<file path="src/rtl/channel_emu_pkg.sv">
// Shared fixed-point helpers for the SerDes channel emulator: saturation,
// NRZ mapping, LFSR stepping and accumulator sizing.
package channel_emu_pkg;

    // Working width for intermediate sums; comfortably wider than any path.
    localparam int WIDE_W = 48;

    localparam logic [15:0] LFSR_SEED = 16'hACE1;
    // Feedback taps for x^16 + x^14 + x^13 + x^11 + 1 (bits 15, 13, 12, 10).
    localparam logic [15:0] LFSR_TAPS = 16'hB400;

    function automatic int acc_width(input int data_w, input int coef_w, input int ntaps);
        return data_w + coef_w + $clog2(ntaps);
    endfunction

    function automatic logic signed [WIDE_W-1:0] sat_max(input int w);
        logic signed [WIDE_W-1:0] one;
        one = WIDE_W'(1);
        return (one <<< (w - 1)) - one;
    endfunction

    function automatic logic is_sat(input logic signed [WIDE_W-1:0] v, input int w);
        return (v > sat_max(w)) || (v < (-sat_max(w) - WIDE_W'(1)));
    endfunction

    function automatic logic signed [WIDE_W-1:0] sat(input logic signed [WIDE_W-1:0] v, input int w);
        logic signed [WIDE_W-1:0] lo;
        lo = -sat_max(w) - WIDE_W'(1);
        if (v > sat_max(w))
            return sat_max(w);
        else if (v < lo)
            return lo;
        else
            return v;
    endfunction

    function automatic logic signed [WIDE_W-1:0] nrz(input logic b, input int amp);
        logic signed [WIDE_W-1:0] a;
        a = WIDE_W'(amp);
        return b ? a : -a;
    endfunction

    function automatic logic [15:0] lfsr_step(input logic [15:0] s);
        return {s[14:0], ^(s & LFSR_TAPS)};
    endfunction

endpackage

</file>
<file path="src/rtl/channel_fir_stage.sv">
// Stage 1 of the channel emulator: NRZ delay line, coefficient register file
// and the registered, saturated FIR output.
module channel_fir_stage
    import channel_emu_pkg::*;
#(
    parameter int DATA_W = 12,
    parameter int COEF_W = 10,
    parameter int FRAC   = 8,
    parameter int NTAPS  = 4,
    parameter int AMP    = 1024,
    parameter int ADDR_W = $clog2(NTAPS) | 1
) (
    input  logic                     clk,
    input  logic                     rst_n,
    input  logic                     data_in,
    input  logic                     in_valid,
    input  logic                     coef_wr_en,
    input  logic [ADDR_W-1:0]        coef_addr,
    input  logic signed [COEF_W-1:0] coef_wdata,
    output logic signed [DATA_W-1:0] x,
    output logic                     v1,
    output logic                     x_clamp
);

    localparam int ACC_W = acc_width(DATA_W, COEF_W, NTAPS);
    localparam int HIST  = (NTAPS > 1) ? NTAPS - 1 : 1;
    localparam logic signed [COEF_W-1:0] COEF_ONE = COEF_W'(1 << FRAC);

    logic signed [DATA_W-1:0] hist_q [HIST];
    logic signed [COEF_W-1:0] coef_q [NTAPS];
    logic signed [DATA_W-1:0] sample;
    logic signed [ACC_W-1:0]  acc;
    logic signed [WIDE_W-1:0] acc_shr;

    // The incoming bit is tap 0 so the sample is filtered in its own accept cycle.
    always_comb begin
        sample = DATA_W'(nrz(data_in, AMP));
        acc    = ACC_W'(sample) * ACC_W'(coef_q[0]);
        for (int k = 1; k < NTAPS; k++)
            acc = acc + ACC_W'(hist_q[k-1]) * ACC_W'(coef_q[k]);
        acc_shr = WIDE_W'(acc >>> FRAC);
    end

    assign x_clamp = in_valid & is_sat(acc_shr, DATA_W);

    always_ff @(posedge clk or negedge rst_n) begin
        if (!rst_n) begin
            x  <= '0;
            v1 <= 1'b0;
            for (int k = 0; k < HIST; k++)
                hist_q[k] <= '0;
            for (int k = 0; k < NTAPS; k++)
                coef_q[k] <= (k == 0) ? COEF_ONE : '0;
        end else begin
            v1 <= in_valid;
            if (in_valid) begin
                x         <= DATA_W'(sat(acc_shr, DATA_W));
                hist_q[0] <= sample;
                for (int k = 1; k < HIST; k++)
                    hist_q[k] <= hist_q[k-1];
            end
            for (int k = 0; k < NTAPS; k++)
                if (coef_wr_en && int'(coef_addr) == k)
                    coef_q[k] <= coef_wdata;
        end
    end

endmodule

</file>
<file path="src/rtl/channel_fir_iir_emu.sv">
// Lossy SerDes lane emulator: NRZ + FIR ISI, optional LFSR noise and a
// one-pole IIR low-pass, one sample per cycle with two cycles of latency.
module channel_fir_iir_emu
    import channel_emu_pkg::*;
#(
    parameter int DATA_W   = 12,
    parameter int COEF_W   = 10,
    parameter int FRAC     = 8,
    parameter int NTAPS    = 4,
    parameter int AMP      = 1024,
    parameter int BETA_DEF = 64,
    parameter int NOISE_W  = 4
) (
    input  logic                             Sample_CLK,
    input  logic                             Rst_n,
    input  logic                             Data_in,
    input  logic                             In_valid,
    input  logic                             Bypass,
    input  logic                             Coef_wr_en,
    input  logic [($clog2(NTAPS) | 1) - 1:0] Coef_addr,
    input  logic [COEF_W-1:0]                Coef_wdata,
    input  logic                             Beta_wr_en,
    input  logic [FRAC:0]                    Beta_wdata,
    input  logic                             Noise_en,
    input  logic                             Sat_clr,
    output logic [DATA_W-1:0]                Ynew,
    output logic                             Out_valid,
    output logic                             Sat_flag
);

    localparam int DW1 = DATA_W + 1;
    localparam int PW  = DATA_W + FRAC + 3;
    localparam logic [FRAC:0] BETA_MAX = (FRAC + 1)'(1 << FRAC);
    localparam logic [FRAC:0] BETA_RST = (FRAC + 1)'(BETA_DEF);

    logic signed [DATA_W-1:0] x, xn, y_q, y_next;
    logic                     v1, fir_clamp, xn_clamp, y_clamp, sat_set;
    logic [15:0]              lfsr_q;
    logic [FRAC:0]            beta_q;
    logic signed [WIDE_W-1:0] noise, xn_wide, y_wide;
    logic signed [DW1-1:0]    diff;
    logic signed [PW-1:0]     prod;

    channel_fir_stage #(
        .DATA_W (DATA_W),
        .COEF_W (COEF_W),
        .FRAC   (FRAC),
        .NTAPS  (NTAPS),
        .AMP    (AMP)
    ) u_fir (
        .clk        (Sample_CLK),
        .rst_n      (Rst_n),
        .data_in    (Data_in),
        .in_valid   (In_valid),
        .coef_wr_en (Coef_wr_en),
        .coef_addr  (Coef_addr),
        .coef_wdata ($signed(Coef_wdata)),
        .x          (x),
        .v1         (v1),
        .x_clamp    (fir_clamp)
    );

    // alpha = 1 - Beta is folded into y + Beta*(xn - y).
    always_comb begin
        noise    = Noise_en ? WIDE_W'($signed(lfsr_q[NOISE_W-1:0])) : '0;
        xn_wide  = WIDE_W'(x) + noise;
        xn_clamp = is_sat(xn_wide, DATA_W);
        xn       = DATA_W'(sat(xn_wide, DATA_W));
        diff     = DW1'(xn) - DW1'(y_q);
        prod     = PW'(diff) * PW'($signed({1'b0, beta_q}));
        y_wide   = WIDE_W'(y_q) + WIDE_W'(prod >>> FRAC);
        y_clamp  = ~Bypass & is_sat(y_wide, DATA_W);
        y_next   = Bypass ? xn : DATA_W'(sat(y_wide, DATA_W));
    end

    assign sat_set = fir_clamp | (v1 & (xn_clamp | y_clamp));
    assign Ynew    = y_q;

    always_ff @(posedge Sample_CLK or negedge Rst_n) begin
        if (!Rst_n) begin
            lfsr_q    <= LFSR_SEED;
            beta_q    <= BETA_RST;
            y_q       <= '0;
            Out_valid <= 1'b0;
            Sat_flag  <= 1'b0;
        end else begin
            if (In_valid)
                lfsr_q <= lfsr_step(lfsr_q);
            if (Beta_wr_en)
                beta_q <= (Beta_wdata > BETA_MAX) ? BETA_MAX : Beta_wdata;
            if (v1)
                y_q <= y_next;
            Out_valid <= v1;
            // A clamp in the same cycle as a clear keeps the flag set.
            if (sat_set)
                Sat_flag <= 1'b1;
            else if (Sat_clr)
                Sat_flag <= 1'b0;
        end
    end

endmodule

</file>
<file path="config.mk">
export PLATFORM = ihp-sg13g2
export DESIGN_NAME = channel_fir_iir_emu
export DESIGN_NICKNAME = d
export VERILOG_FILES = /design/src/rtl/channel_emu_pkg.sv /design/src/rtl/channel_fir_stage.sv /design/src/rtl/channel_fir_iir_emu.sv
export SDC_FILE = /design/constraint.sdc
export NUM_CORES = 1
export LEC_CHECK = 0
export BUFFER_PORTS_ARGS = -buffer_cell sg13g2_buf_2
export CORE_MARGIN = 20
export CORE_UTILIZATION = 60
export CTS_CLUSTER_SIZE = 7
export DETAILED_ROUTE_END_ITERATION = 10
export PLACE_DENSITY = 0.75
export SYNTH_ARGS = -nofsm -noshare
export SYNTH_HDL_FRONTEND = slang
export SYNTH_HIERARCHICAL = 1
export SYNTH_SLANG_ARGS = --single-unit
export TNS_END_PERCENT = 50
</file>
<file path="constraint.sdc">
create_clock -name Sample_CLK -period 12.2 [get_ports Sample_CLK]
set_input_delay 1.83 -clock Sample_CLK [delete_from_list [all_inputs] [get_ports Sample_CLK]]
set_output_delay 1.83 -clock Sample_CLK [all_outputs]
set_load 0.01 [all_outputs]
</file>
# Word level (Yosys, flattened, before mapping)
# Cells that the tools add are included.
# totals
elab_cells	63
inputBits	31
latch_bits	0
regBits	128
n_memories	0
mem_bits_rw	0
rom_bits	0
output_inout_bits	14
# classes
mux	12
div	0
bitwise_logic	6
eq_ne	3
order_cmp	7
multipliers	5
n_reduce_logical	10
shift	0
addsub	6
# op_table
op	count
2-to-1 mux 12 bit	8
multiplier 12 x 10 -> 22 bit	4
adder 12 x 48 -> 48 bit	1
adder 24 bit	2
> comparator 48 x 12 -> 1 bit, second input constant	1
< comparator 48 x 12 -> 1 bit, second input constant	1
2-to-1 mux 48 bit	1
> comparator 16 x 12 -> 1 bit, second input constant	2
< comparator 16 x 12 -> 1 bit, second input constant	2
adder 24 x 22 -> 24 bit	1
multiplier 13 x 10 -> 23 bit	1
adder 12 x 15 -> 16 bit	1
parity 16 bit	1
subtractor 12 x 12 -> 13 bit	1
> comparator 9 bit, second input constant	1
2-to-1 mux 9 bit	1
== test 3 bit, second input constant	2
logical AND 1 bit	4
bitwise AND 1 bit	3
== test 3 x 2 -> 1 bit, second input constant	1
logical NOT 3 bit	1
logical OR 1 bit	3
2-to-1 mux 1 bit	2
bitwise OR 1 bit	2
other kinds (2)	2

# Longest topological paths before layout
# Gate-level depths: netlist of the first run.
# logic_depth
ltp_word	15
mapped_depth	55
ltp_nobuf	34

# Cells and area by module
# Netlist of the first run, hierarchy kept.
# by_module_without_submodules
module	instances	seq_area_each_um2	cells_per_inst	area_per_inst_um2
channel_fir_stage	1	2841.4	2460	28282.2
channel_fir_iir_emu	1	1910.6	2164	23962.6

# Worst setup path after synthesis of the first run
# No wires, ideal clock.
# synth_timing
path_kind	input to register
start	in Noise_en
end	reg y_q[0], in the netlist Ynew[0]
stages	53
path_buffers	19
setup_slack_ps	4779
setup_ps	119
t_required_ps	12081
arrival_ps	7302
path_cell_list	buf_8 > and2_1 > buf_4 > nand3_1 > buf_4 > nor2_2 > buf_8 > nand3_1 > a221oi_1 > buf_4 > nor4_2 > buf_8 > nor3_2 > buf_8 > o21ai_1 > a221oi_1 > buf_4 > buf_16 > [... 17 more ...] > buf_4 > a21o_2 > buf_8 > o21ai_1 > nand4_1 > xnor2_1 > buf_4 > a221oi_1 > nor4_2 > nor4_1 > nor4_2 > buf_8 > a21o_2 > nand4_1 > buf_8 > nand3b_1 > a21oi_2 > or2_1
# synth_between
elab_chain_len	12
elab_cells_between_ends	14
cone_classes	3 x add/sub; 1 x mul; 4 x order compare; 6 x mux
# synth_lines
item	line	rtl
from (decl)	channel_fir_iir_emu.sv:24	input logic Noise_en,
2-to-1 mux 48 bit (*)	channel_fir_iir_emu.sv:65	noise = Noise_en ? WIDE_W'($signed(lfsr_q[NOISE_W-1:0])) : '0;
adder 12 x 48 -> 48 bit (*)	channel_fir_iir_emu.sv:66	xn_wide = WIDE_W'(x) + noise;
< comparator 48 x 12 -> 1 bit	channel_emu_pkg.sv:31	else if (v < lo)
2-to-1 mux 12 bit	channel_emu_pkg.sv:31	
2-to-1 mux 12 bit (*)	channel_emu_pkg.sv:29	if (v > sat_max(w))
subtractor 12 x 12 -> 13 bit	channel_fir_iir_emu.sv:69	diff = DW1'(xn) - DW1'(y_q);
multiplier 13 x 10 -> 23 bit	channel_fir_iir_emu.sv:70	prod = PW'(diff) * PW'($signed({1'b0, beta_q}));
adder 12 x 15 -> 16 bit	channel_fir_iir_emu.sv:71	y_wide = WIDE_W'(y_q) + WIDE_W'(prod >>> FRAC);
< comparator 16 x 12 -> 1 bit	channel_emu_pkg.sv:31	
2-to-1 mux 12 bit	channel_emu_pkg.sv:31	
2-to-1 mux 12 bit	channel_emu_pkg.sv:29	
2-to-1 mux 12 bit (*)	channel_fir_iir_emu.sv:73	y_next = Bypass ? xn : DATA_W'(sat(y_wide, DATA_W));
to (signal assigned)	channel_fir_iir_emu.sv:92	y_q <= y_next;
to (decl)	channel_fir_iir_emu.sv:36	logic signed [DATA_W-1:0] x, xn, y_q, y_next;
# Every way passes the cells marked *; elsewhere a longest branch is shown, timed or not.
# A chain may end at the register's enable or synchronous reset.

# Worst setup path after layout of the first run
# Ends and elaborated chain as after synthesis.

==> results of run 1 <==
-- layout by cell type, fill, tap and decap left out, drive strengths merged --
| cell | synthesis | final |
|---|---|---|
| a21oi | 335 | 335 |
| or4 | 27 | 27 |
| and3 | 69 | 69 |
| and4 | 49 | 49 |
| nand4 | 84 | 84 |
| nand3 | 230 | 230 |
| mux2 | 111 | 111 |
| nand3b | 40 | 40 |
| nand2 | 463 | 463 |
| or2 | 87 | 87 |
| nor2b | 55 | 55 |
| inv | 119 | 134 |
| xnor2 | 372 | 372 |
| buf | 628 | 393 |
| or3 | 63 | 63 |
| a22oi | 118 | 118 |
| nor3 | 123 | 123 |
| nor2 | 388 | 388 |
| xor2 | 100 | 100 |
| nor4 | 75 | 75 |
| o21ai | 423 | 423 |
| a21o | 166 | 166 |
| nand2b | 106 | 106 |
| a221oi | 145 | 145 |
| and2 | 151 | 151 |
| dfrbpq | 97 | 97 |
-- flip-flops by register name, indices dropped and copies added (netlist names) --
signal,cells
Sat_flag,1
u_fir/v1,1
Out_valid,1
u_fir/x,11
Ynew,12
lfsr_q,16
beta_q,9
u_fir/coef_q,40
u_fir/hist_q,6
-- metal layers --
| layer | wire length [µm] | GRT usage [%] | share of wire, % |
|---|---|---|---|
| Metal4 | 12600 | 1.08 | 10 |
| Metal5 | 414 | 0.0335 | 0.35 |
| Metal3 | 49400 | 19.6 | 41 |
| Metal2 | 57600 | 34.9 | 48 |
-- logic make-up after synthesis --
family                    count (synthesis)  synth area share [%]
and+or+nand+nor                        2010                  35.3
AOI/OAI and AO/OA                      1187                  23.9
buffers and inverters                   747                  14.7
xor gates and xnor gates                472                  13.1
muxes                                   111                  3.86
DFF                                      97                  9.10
-- layout make-up --
cell class / count / area [µm²] / area share, %
sequential: 97 / 4750 / 9.72
clock inverter: 15 / 81.6 / 0.167
multi-input combinational: 3780 / 39800 / 81.4
timing repair buffer: 376 / 2810 / 5.74
inverter: 119 / 666 / 1.36
clock buffer: 17 / 771 / 1.58
-- worst max-delay path: cells and delay by family --
family	cells	cell delay (ns)
simple gates	18	3.09
buf+inv	4	0.82
compound gates	13	3.04
mux	1	0.24
xor+xnor	2	0.46
-- worst max-delay path by stage --
stage | startpoint | end | slack (ns)
2_1_floorplan | Noise_en | Ynew[0] | 4.78
3_3_place_gp | Noise_en | Ynew[0] | 3.04
3_5_place_dp | Noise_en | Ynew[0] | 2.77
4_1_cts | Noise_en | Ynew[7] | 3.03
5_1_grt | Noise_en | Ynew[7] | 2.26
6_report | Noise_en | Ynew[0] | 2.80
-- stage by stage --
| stage | setup slack [ns] | hold slack [ns] |
|---|---|---|
| 5_1_grt | 2.26 | 0.297 |
| 6_report | 2.80 | 0.270 |
| 2_1_floorplan | 4.78 | 0.191 |
| 4_1_cts | 3.03 | 0.276 |
| 3_3_place_gp | 3.04 | 0.261 |
| 3_5_place_dp | 2.77 | 0.267 |
==> key figures, run 1 <==
Cells and area
  – Ratio of cells with drive above 1 in the final layout: 4.11%
  – Area Growth Syn to Fin: -6.41%
  – Util after Layout: 57.0%
  – Antenna Cells: 0
  – Nets: approximately 4400
  – Final Cell Area: 0.0489 mm²
  – Layout Cells excl Fill: 4404
  – Fillers: between 5000 and 6000

STA
  – Minimum clock period: between 9 and 10 ns
  – Least-Margin Pin Slew: 0.621 ns
  – Fin crit share: 77.1%
  – Max Slew Vio Count: 0
  – Setup TNS: 0 ns
  – Fmax: around 110 MHz
  – Max-fanout violation count: 1
  – Final Hold Fails: 0
  – Final setup fails: 0
  – Slew HR: 75.2%
  – Skew final: 0.0420 ns
  – RSZ-0062 raised after global routing: false

Min path
  – Hold path depth: 1
  – Hold Startpoint: lfsr_q[14]
  – Hold-critical path endpoint: lfsr_q[15]
  – Hold crit path type: reg -> reg

Global route
  – GRT Overall Usage: 13.5%
  – Largest net degree at the start of global routing: 17
  – Grt ovf: 0
  – Initial antenna violation count: 0
  – First-pass GRT wire length: 185 mm
  – Number of global-route vias before repair: 28500

Drt
  – Total Wirelength: ~120 mm
  – Vias: 32300
  – Detailed Route Iter0 Violations: 2883
  – Final ANT Viol Nets: 0
  – DR vias/cell: 7.34
  – Remaining DRCs: 0
  – Routed wire per std cell: 27.2 µm
  – TritonRoute pass-1 iters: 5

Worst setup path
  – CP max-delay cell: a221oi_1
  – WP data required: 12.32 ns
  – Element type at the critical path end: flop
  – Worst Path Arrival: roughly 9.5 ns
  – CP startpoint kind: input pin
  – Crit path top cell by count: a221oi_1
  – R2R Path Start: u_fir/x[1]
  – RR Endpoint: Ynew[0]
  – CP peak stage delay: about 0.47 ns
  – Reg2reg path depth: 42
  – Crit Path Max Fanout: 8
  – Critical path class: in -> reg
  – Worst reg2reg setup slack: around 4.0 ns

Logic synthesis
  – Main synth FF type: dfrbpq_1
  – Most frequent cell after synthesis: nand2_1
  – Seq cells post-synth: 97
  – Syn avg cell area: 11.3 µm²
  – Synth area leaders: xnor2_1, dfrbpq_1, o21ai_1
  – Synth top cells by count: nand2_1, o21ai_1, nor2_1, xnor2_1, a21oi_1
  – Area leader, netlist: xnor2_1
  – Syn Nets: around 4700
  – Register area share after synthesis: under 10%
  – Cell Area, Synth: 0.0522 mm²
  – Synthesis warning total: 4
  – Mapped Cells: 4624
  – Post-synth top area share: 10.3%
  – Distinct cells, synth: 44

Clock network
  – H-tree depth: 4
  – Post-CTS Setup Inserts: 0
  – Clock Pin Slew Worst Setup and Hold Paths: ~0.03 ns
  – Clk buf depth: 2
  – CTS tree: done
  – Post-CTS Hold Buffers: 0
  – Cts repair resizes: 0
  – CTS sink cnt: 97
  – Root Driver: buf_16
  – Num CTS Buffers: 17
  – Worst skew pair latency: 0.25 ns

Placement
  – Placer Congestion: 0.546
  – Placed cell area: 0.0480 mm²
  – IO buf count: 44
  – Final HPWL from detailed placement: 98.6 mm
  – Cells after DPL: 4372

Outcome
  – Status: finished, violations left
  – Failing checks: fanout limit

Flow run
  – Max cap viols: 0

Floorplan
  – Core area: roughly 0.086 mm²
  – # IOs: 45
  – Die width: approximately 340 µm
  – Initial Util: 60.9%
  – # rows: 77
  – Die Ht: around 340 µm
  – N_taps: 0
  – Die Area: 0.112 mm²
Power of run 1 is left out: the tool's default activity adds up to more than one toggle a clock period on the data nets, which glitch-free logic cannot reach.
==> run 2: changes to the inputs <==
clock period = 9.5 ns   (was 12.2 ns; I/O delays follow)
==> key figures, run 2 (synthesis results as in run 1) <==
Outcome
  – Status: finished, violations left
  – Failing checks: fanout limit

Placement
  – IO buf count: 44
  – Final HPWL from detailed placement: 99.0 mm
  – Placer Congestion: 0.543

STA
  – Final Hold Fails: 0
  – Max-fanout violation count: 1
  – Final hold slack: approximately 0.27 ns
  – Fmax: about 110 MHz
  – RSZ-0062 raised after global routing: false
  – Max Slew Vio Count: 0
  – Skew final: 0.0464 ns
  – Least-Margin Pin Slew: 0.583 ns
  – Fin crit share: 93.2%
  – Minimum clock period: 8.85 ns
  – Slew HR: 76.8%
  – Setup TNS: 0 ns
  – Final setup fails: 0

Global route
  – Largest net degree at the start of global routing: 17
  – GRT Overall Usage: 13.5%
  – First-pass GRT wire length: 186 mm
  – Initial antenna violation count: 0
  – Grt ovf: 0
  – Number of global-route vias before repair: 28500

Cells and area
  – Util after Layout: 57.0%
  – Antenna Cells: 0
  – Fillers: 5126
  – Max FFs per register: 40
  – Leading cell type in the layout, fill and taps excluded: nand2_1
  – Highest-count cells in the layout ignoring fill and taps: nand2_1, o21ai_1, xnor2_1, nor2_1, buf_1
  – Ratio of cells with drive above 1 in the final layout: 4.11%
  – Area Growth Syn to Fin: -6.40%
  – Register Area: roughly 0.0048 mm²
  – Area of the multi-input gates: 0.0398 mm²
  – Reg with most FFs: u_fir/coef_q
  – Nets: 4423

Clock network
  – Post-CTS Hold Buffers: 0
  – CTS sink cnt: 97
  – H-tree depth: 4
  – Post-CTS Setup Inserts: 0
  – Num CTS Buffers: 17
  – CTS tree: done
  – Clk buf depth: 2
  – Worst skew pair latency: between 0.2 and 0.3 ns
  – Clock Pin Slew Worst Setup and Hold Paths: 0.03 ns
  – Root Driver: buf_16
  – Cts repair resizes: 0

Drt
  – Detailed Route Iter0 Violations: 3097
  – Total Wirelength: 120 mm
  – Remaining DRCs: 0
  – Final ANT Viol Nets: 0
  – TritonRoute pass-1 iters: 5
  – Vias: 32400
  – DR vias/cell: 7.35
  – Routed wire per std cell: 27.4 µm

Worst setup path
  – Crit. Startpoint: Noise_en
  – CP peak stage delay: 0.47 ns
  – R2R Path Start: u_fir/x[1]
  – Critical path class: in -> reg
  – CP startpoint kind: input pin
  – Buf+Inv Stages, Crit Path: 3
  – Crit path top cell by count: a221oi_1
  – Worst Path Arrival: 8.97 ns
  – CP max-delay cell: a221oi_1
  – Crit Path Max Fanout: 8
  – Element type at the critical path end: flop
  – Delay-heaviest family, CP: compound AO/OA/AOI/OAI gates
  – WP data required: roughly 9.6 ns

Floorplan
  – Die Ht: 335 µm
  – # rows: 77
  – # IOs: 45
  – N_taps: 0
  – Die Area: around 0.11 mm²
  – Die width: between 300 and 400 µm
  – Core area: 0.0858 mm²
  – Initial Util: 60.9%

Min path
  – Hold crit path type: reg -> reg
  – Hold Startpoint: lfsr_q[14]

Flow run
  – Max cap viols: 0
==> run 2: routing by layer <==
| layer | GRT usage [%] | share of wire, % | wire [µm] | vias to the layer above |
|---|---|---|---|---|
| Metal1 | - | - | - | 15600 |
| Metal2 | 34.9 | 48 | 57300 | 14900 |
| Metal4 | 1.49 | 12 | 13900 | 23 |
| Metal3 | 19.4 | 41 | 49100 | 1937 |
| Metal5 | 0.00912 | 0.12 | 141 | - |
==> run 2: metrics by stage <==
| step | instance area, µm² | setup WS [ns] | instances |
|---|---|---|---|
| after floorplan | 52200 | 2.48 | 4624 |
| after global placement | 48100 | 0.864 | 4373 |
| after detailed placement | 48100 | 0.580 | 4373 |
| after CTS | 48900 | 0.837 | 4405 |
| after global routing | 48900 | 0.200 | 4405 |
| final | 48900 | 0.645 | 4405 |
==> run 2: cell type report <==
type | count | share of cell area, %
clock buffer | 17 | 1.58
clock inverter | 15 | 0.167
inverter | 119 | 1.36
multi-input combinational | 3780 | 81.4
sequential | 97 | 9.72
timing repair buffer | 377 | 5.76
==> run 2: worst paths after layout <==
path | to | slack (ns) | cells past startpoint
worst max register to register | Ynew[0] | 1.43 | 40
max in group asynchronous | beta_q[2] | 6.64 | 6
worst min-delay path | lfsr_q[15] | 0.27 | 1
worst max-delay path | Ynew[0] | 0.65 | 37
worst min register to register | lfsr_q[15] | 0.27 | 1
min in group asynchronous | u_fir/coef_q[25] | 1.44 | 1
Power of run 2 is left out for the same reason.
==> run 3: changes to the inputs <==
PLACE_DENSITY = 0.77   (was 0.75)
==> key figures, run 3 (synthesis results as in run 1) <==
STA
  – Max Slew Vio Count: 0
  – Max-fanout violation count: 1
  – Slew HR: 75.8%
  – Fin crit share: 92.5%
  – Final hold slack: 0.269 ns
  – Final WS setup: 0.714 ns
  – Final setup fails: 0
  – Setup TNS: 0 ns
  – Final Hold Fails: 0
  – Fmax: 114 MHz
  – Minimum clock period: 8.79 ns
  – Skew final: 0.00975 ns
  – RSZ-0062 raised after global routing: false
  – Least-Margin Pin Slew: slightly above 0.6 ns

Floorplan
  – Initial Util: 60.9%
  – Die width: 335 µm
  – Core area: 0.0858 mm²
  – # IOs: 45
  – # rows: 77
  – N_taps: 0
  – Die Area: 0.112 mm²
  – Die Ht: between 300 and 400 µm

Worst setup path
  – Critical path class: in -> reg
  – Buf+Inv Stages, Crit Path: 4
  – Crit. Startpoint: Noise_en
  – R2R Path Start: lfsr_q[1]
  – Delay-heaviest family, CP: simple AND/OR/NAND/NOR gates
  – Worst Path Arrival: 8.90 ns
  – Crit path top cell by count: a221oi_1
  – Element type at the critical path end: flop
  – CP peak stage delay: 0.42 ns
  – CP startpoint kind: input pin
  – Crit Path Max Fanout: 8
  – WP data required: 9.62 ns
  – CP max-delay cell: a221oi_1

Cells and area
  – Reg with most FFs: u_fir/coef_q
  – Leading cell type in the layout, fill and taps excluded: nand2_1
  – Ratio of cells with drive above 1 in the final layout: 4.11%
  – Highest-count cells in the layout ignoring fill and taps: nand2_1, o21ai_1, xnor2_1, nor2_1, buf_1
  – Nets: between 4000 and 5000
  – Area Growth Syn to Fin: -6.37%
  – Layout Cells excl Fill: roughly 4400
  – Max FFs per register: 40
  – Fillers: 5119
  – Antenna Cells: 0

Clock network
  – Cts repair resizes: 0
  – H-tree depth: 4
  – Post-CTS Setup Inserts: 0
  – Root Driver: buf_16
  – Num CTS Buffers: 17
  – Worst skew pair latency: 0.23 ns
  – CTS tree: done
  – Clock Pin Slew Worst Setup and Hold Paths: 0.03 ns
  – Clk buf depth: 2
  – Post-CTS Hold Buffers: 0
  – CTS sink cnt: 97

Placement
  – Placer Congestion: 0.531
  – Cells after DPL: 4374
  – IO buf count: 44
  – Pre-CTS setup slack: 0.450 ns
  – Final HPWL from detailed placement: 97.6 mm

Drt
  – TritonRoute pass-1 iters: 5
  – DR vias/cell: between 7 and 8
  – Detailed Route Iter0 Violations: ~2800
  – Total Wirelength: ~120 mm
  – Routed wire per std cell: 27.1 µm
  – Vias: roughly 32000
  – Remaining DRCs: 0
  – Final ANT Viol Nets: 0

Global route
  – Number of global-route vias before repair: roughly 29000
  – Largest net degree at the start of global routing: 17
  – Grt ovf: 0
  – GRT Overall Usage: between 10% and 20%
  – First-pass GRT wire length: ~190 mm
  – Initial antenna violation count: 0

Outcome
  – Failing checks: fanout limit
  – Status: finished, violations left

Min path
  – Hold crit path type: reg -> reg
  – Hold Startpoint: lfsr_q[9]

Flow run
  – Max cap viols: 0
-- run 3: cell types whose count changed in the layout (fill, tap and decap cells not counted) --
cell | previous run | this run
buf_1 | 333 | 335
-- run 3: layout make-up --
| cell class | instances | area, µm² | share of cell area, % |
|---|---|---|---|
| Sequential cell | 97 | 4750 | 9.71 |
| Inverter | 119 | 666 | 1.36 |
| Timing Repair Buffer | 379 | 2830 | 5.79 |
| Clock inverter | 15 | 81.6 | 0.167 |
| Multi-Input combinational cell | 3780 | 39800 | 81.4 |
| Clock buffer | 17 | 771 | 1.58 |
-- run 3: layer usage --
metal   vias up  part of all wire, %  track usage [%]  routed length [µm]
Metal1    15600                    -                -                   -
Metal5        -                 0.24           0.0304                 288
Metal4       31                   12             1.87               13900
Metal3     1896                   41             19.7               49300
Metal2    14700                   47             33.8               55800
-- run 3: worst register-to-register path: cells and delay by family (launching register included) --
| family | cells | stage delay (ns) |
|---|---|---|
| buffers and inverters | 7 | 1.35 |
| AOI/OAI and AO/OA | 14 | 2.41 |
| xor gates and xnor gates | 5 | 1.14 |
| DFF | 1 | 0.19 |
| and+or+nand+nor | 15 | 2.79 |
-- run 3: worst paths after layout --
check                                    to  cells after the start  slack, ns
min in group asynchronous  u_fir/coef_q[28]                      1       1.45
setup / recovery                    Ynew[0]                     38       0.71
setup reg to reg                    Ynew[0]                     41       1.50
hold reg to reg                  lfsr_q[10]                      1       0.27
max in group asynchronous           Ynew[8]                      6       6.76
hold / removal                   lfsr_q[10]                      1       0.27
-- run 3: through the flow --
stage	utilization (%)	area, µm²
after floorplan	-	52200
after global placement	56.0	48100
after detailed placement	56.0	48100
after CTS	57.0	48900
after global routing	57.0	48900
final	57.0	48900
Power of run 3 is left out for the same reason.
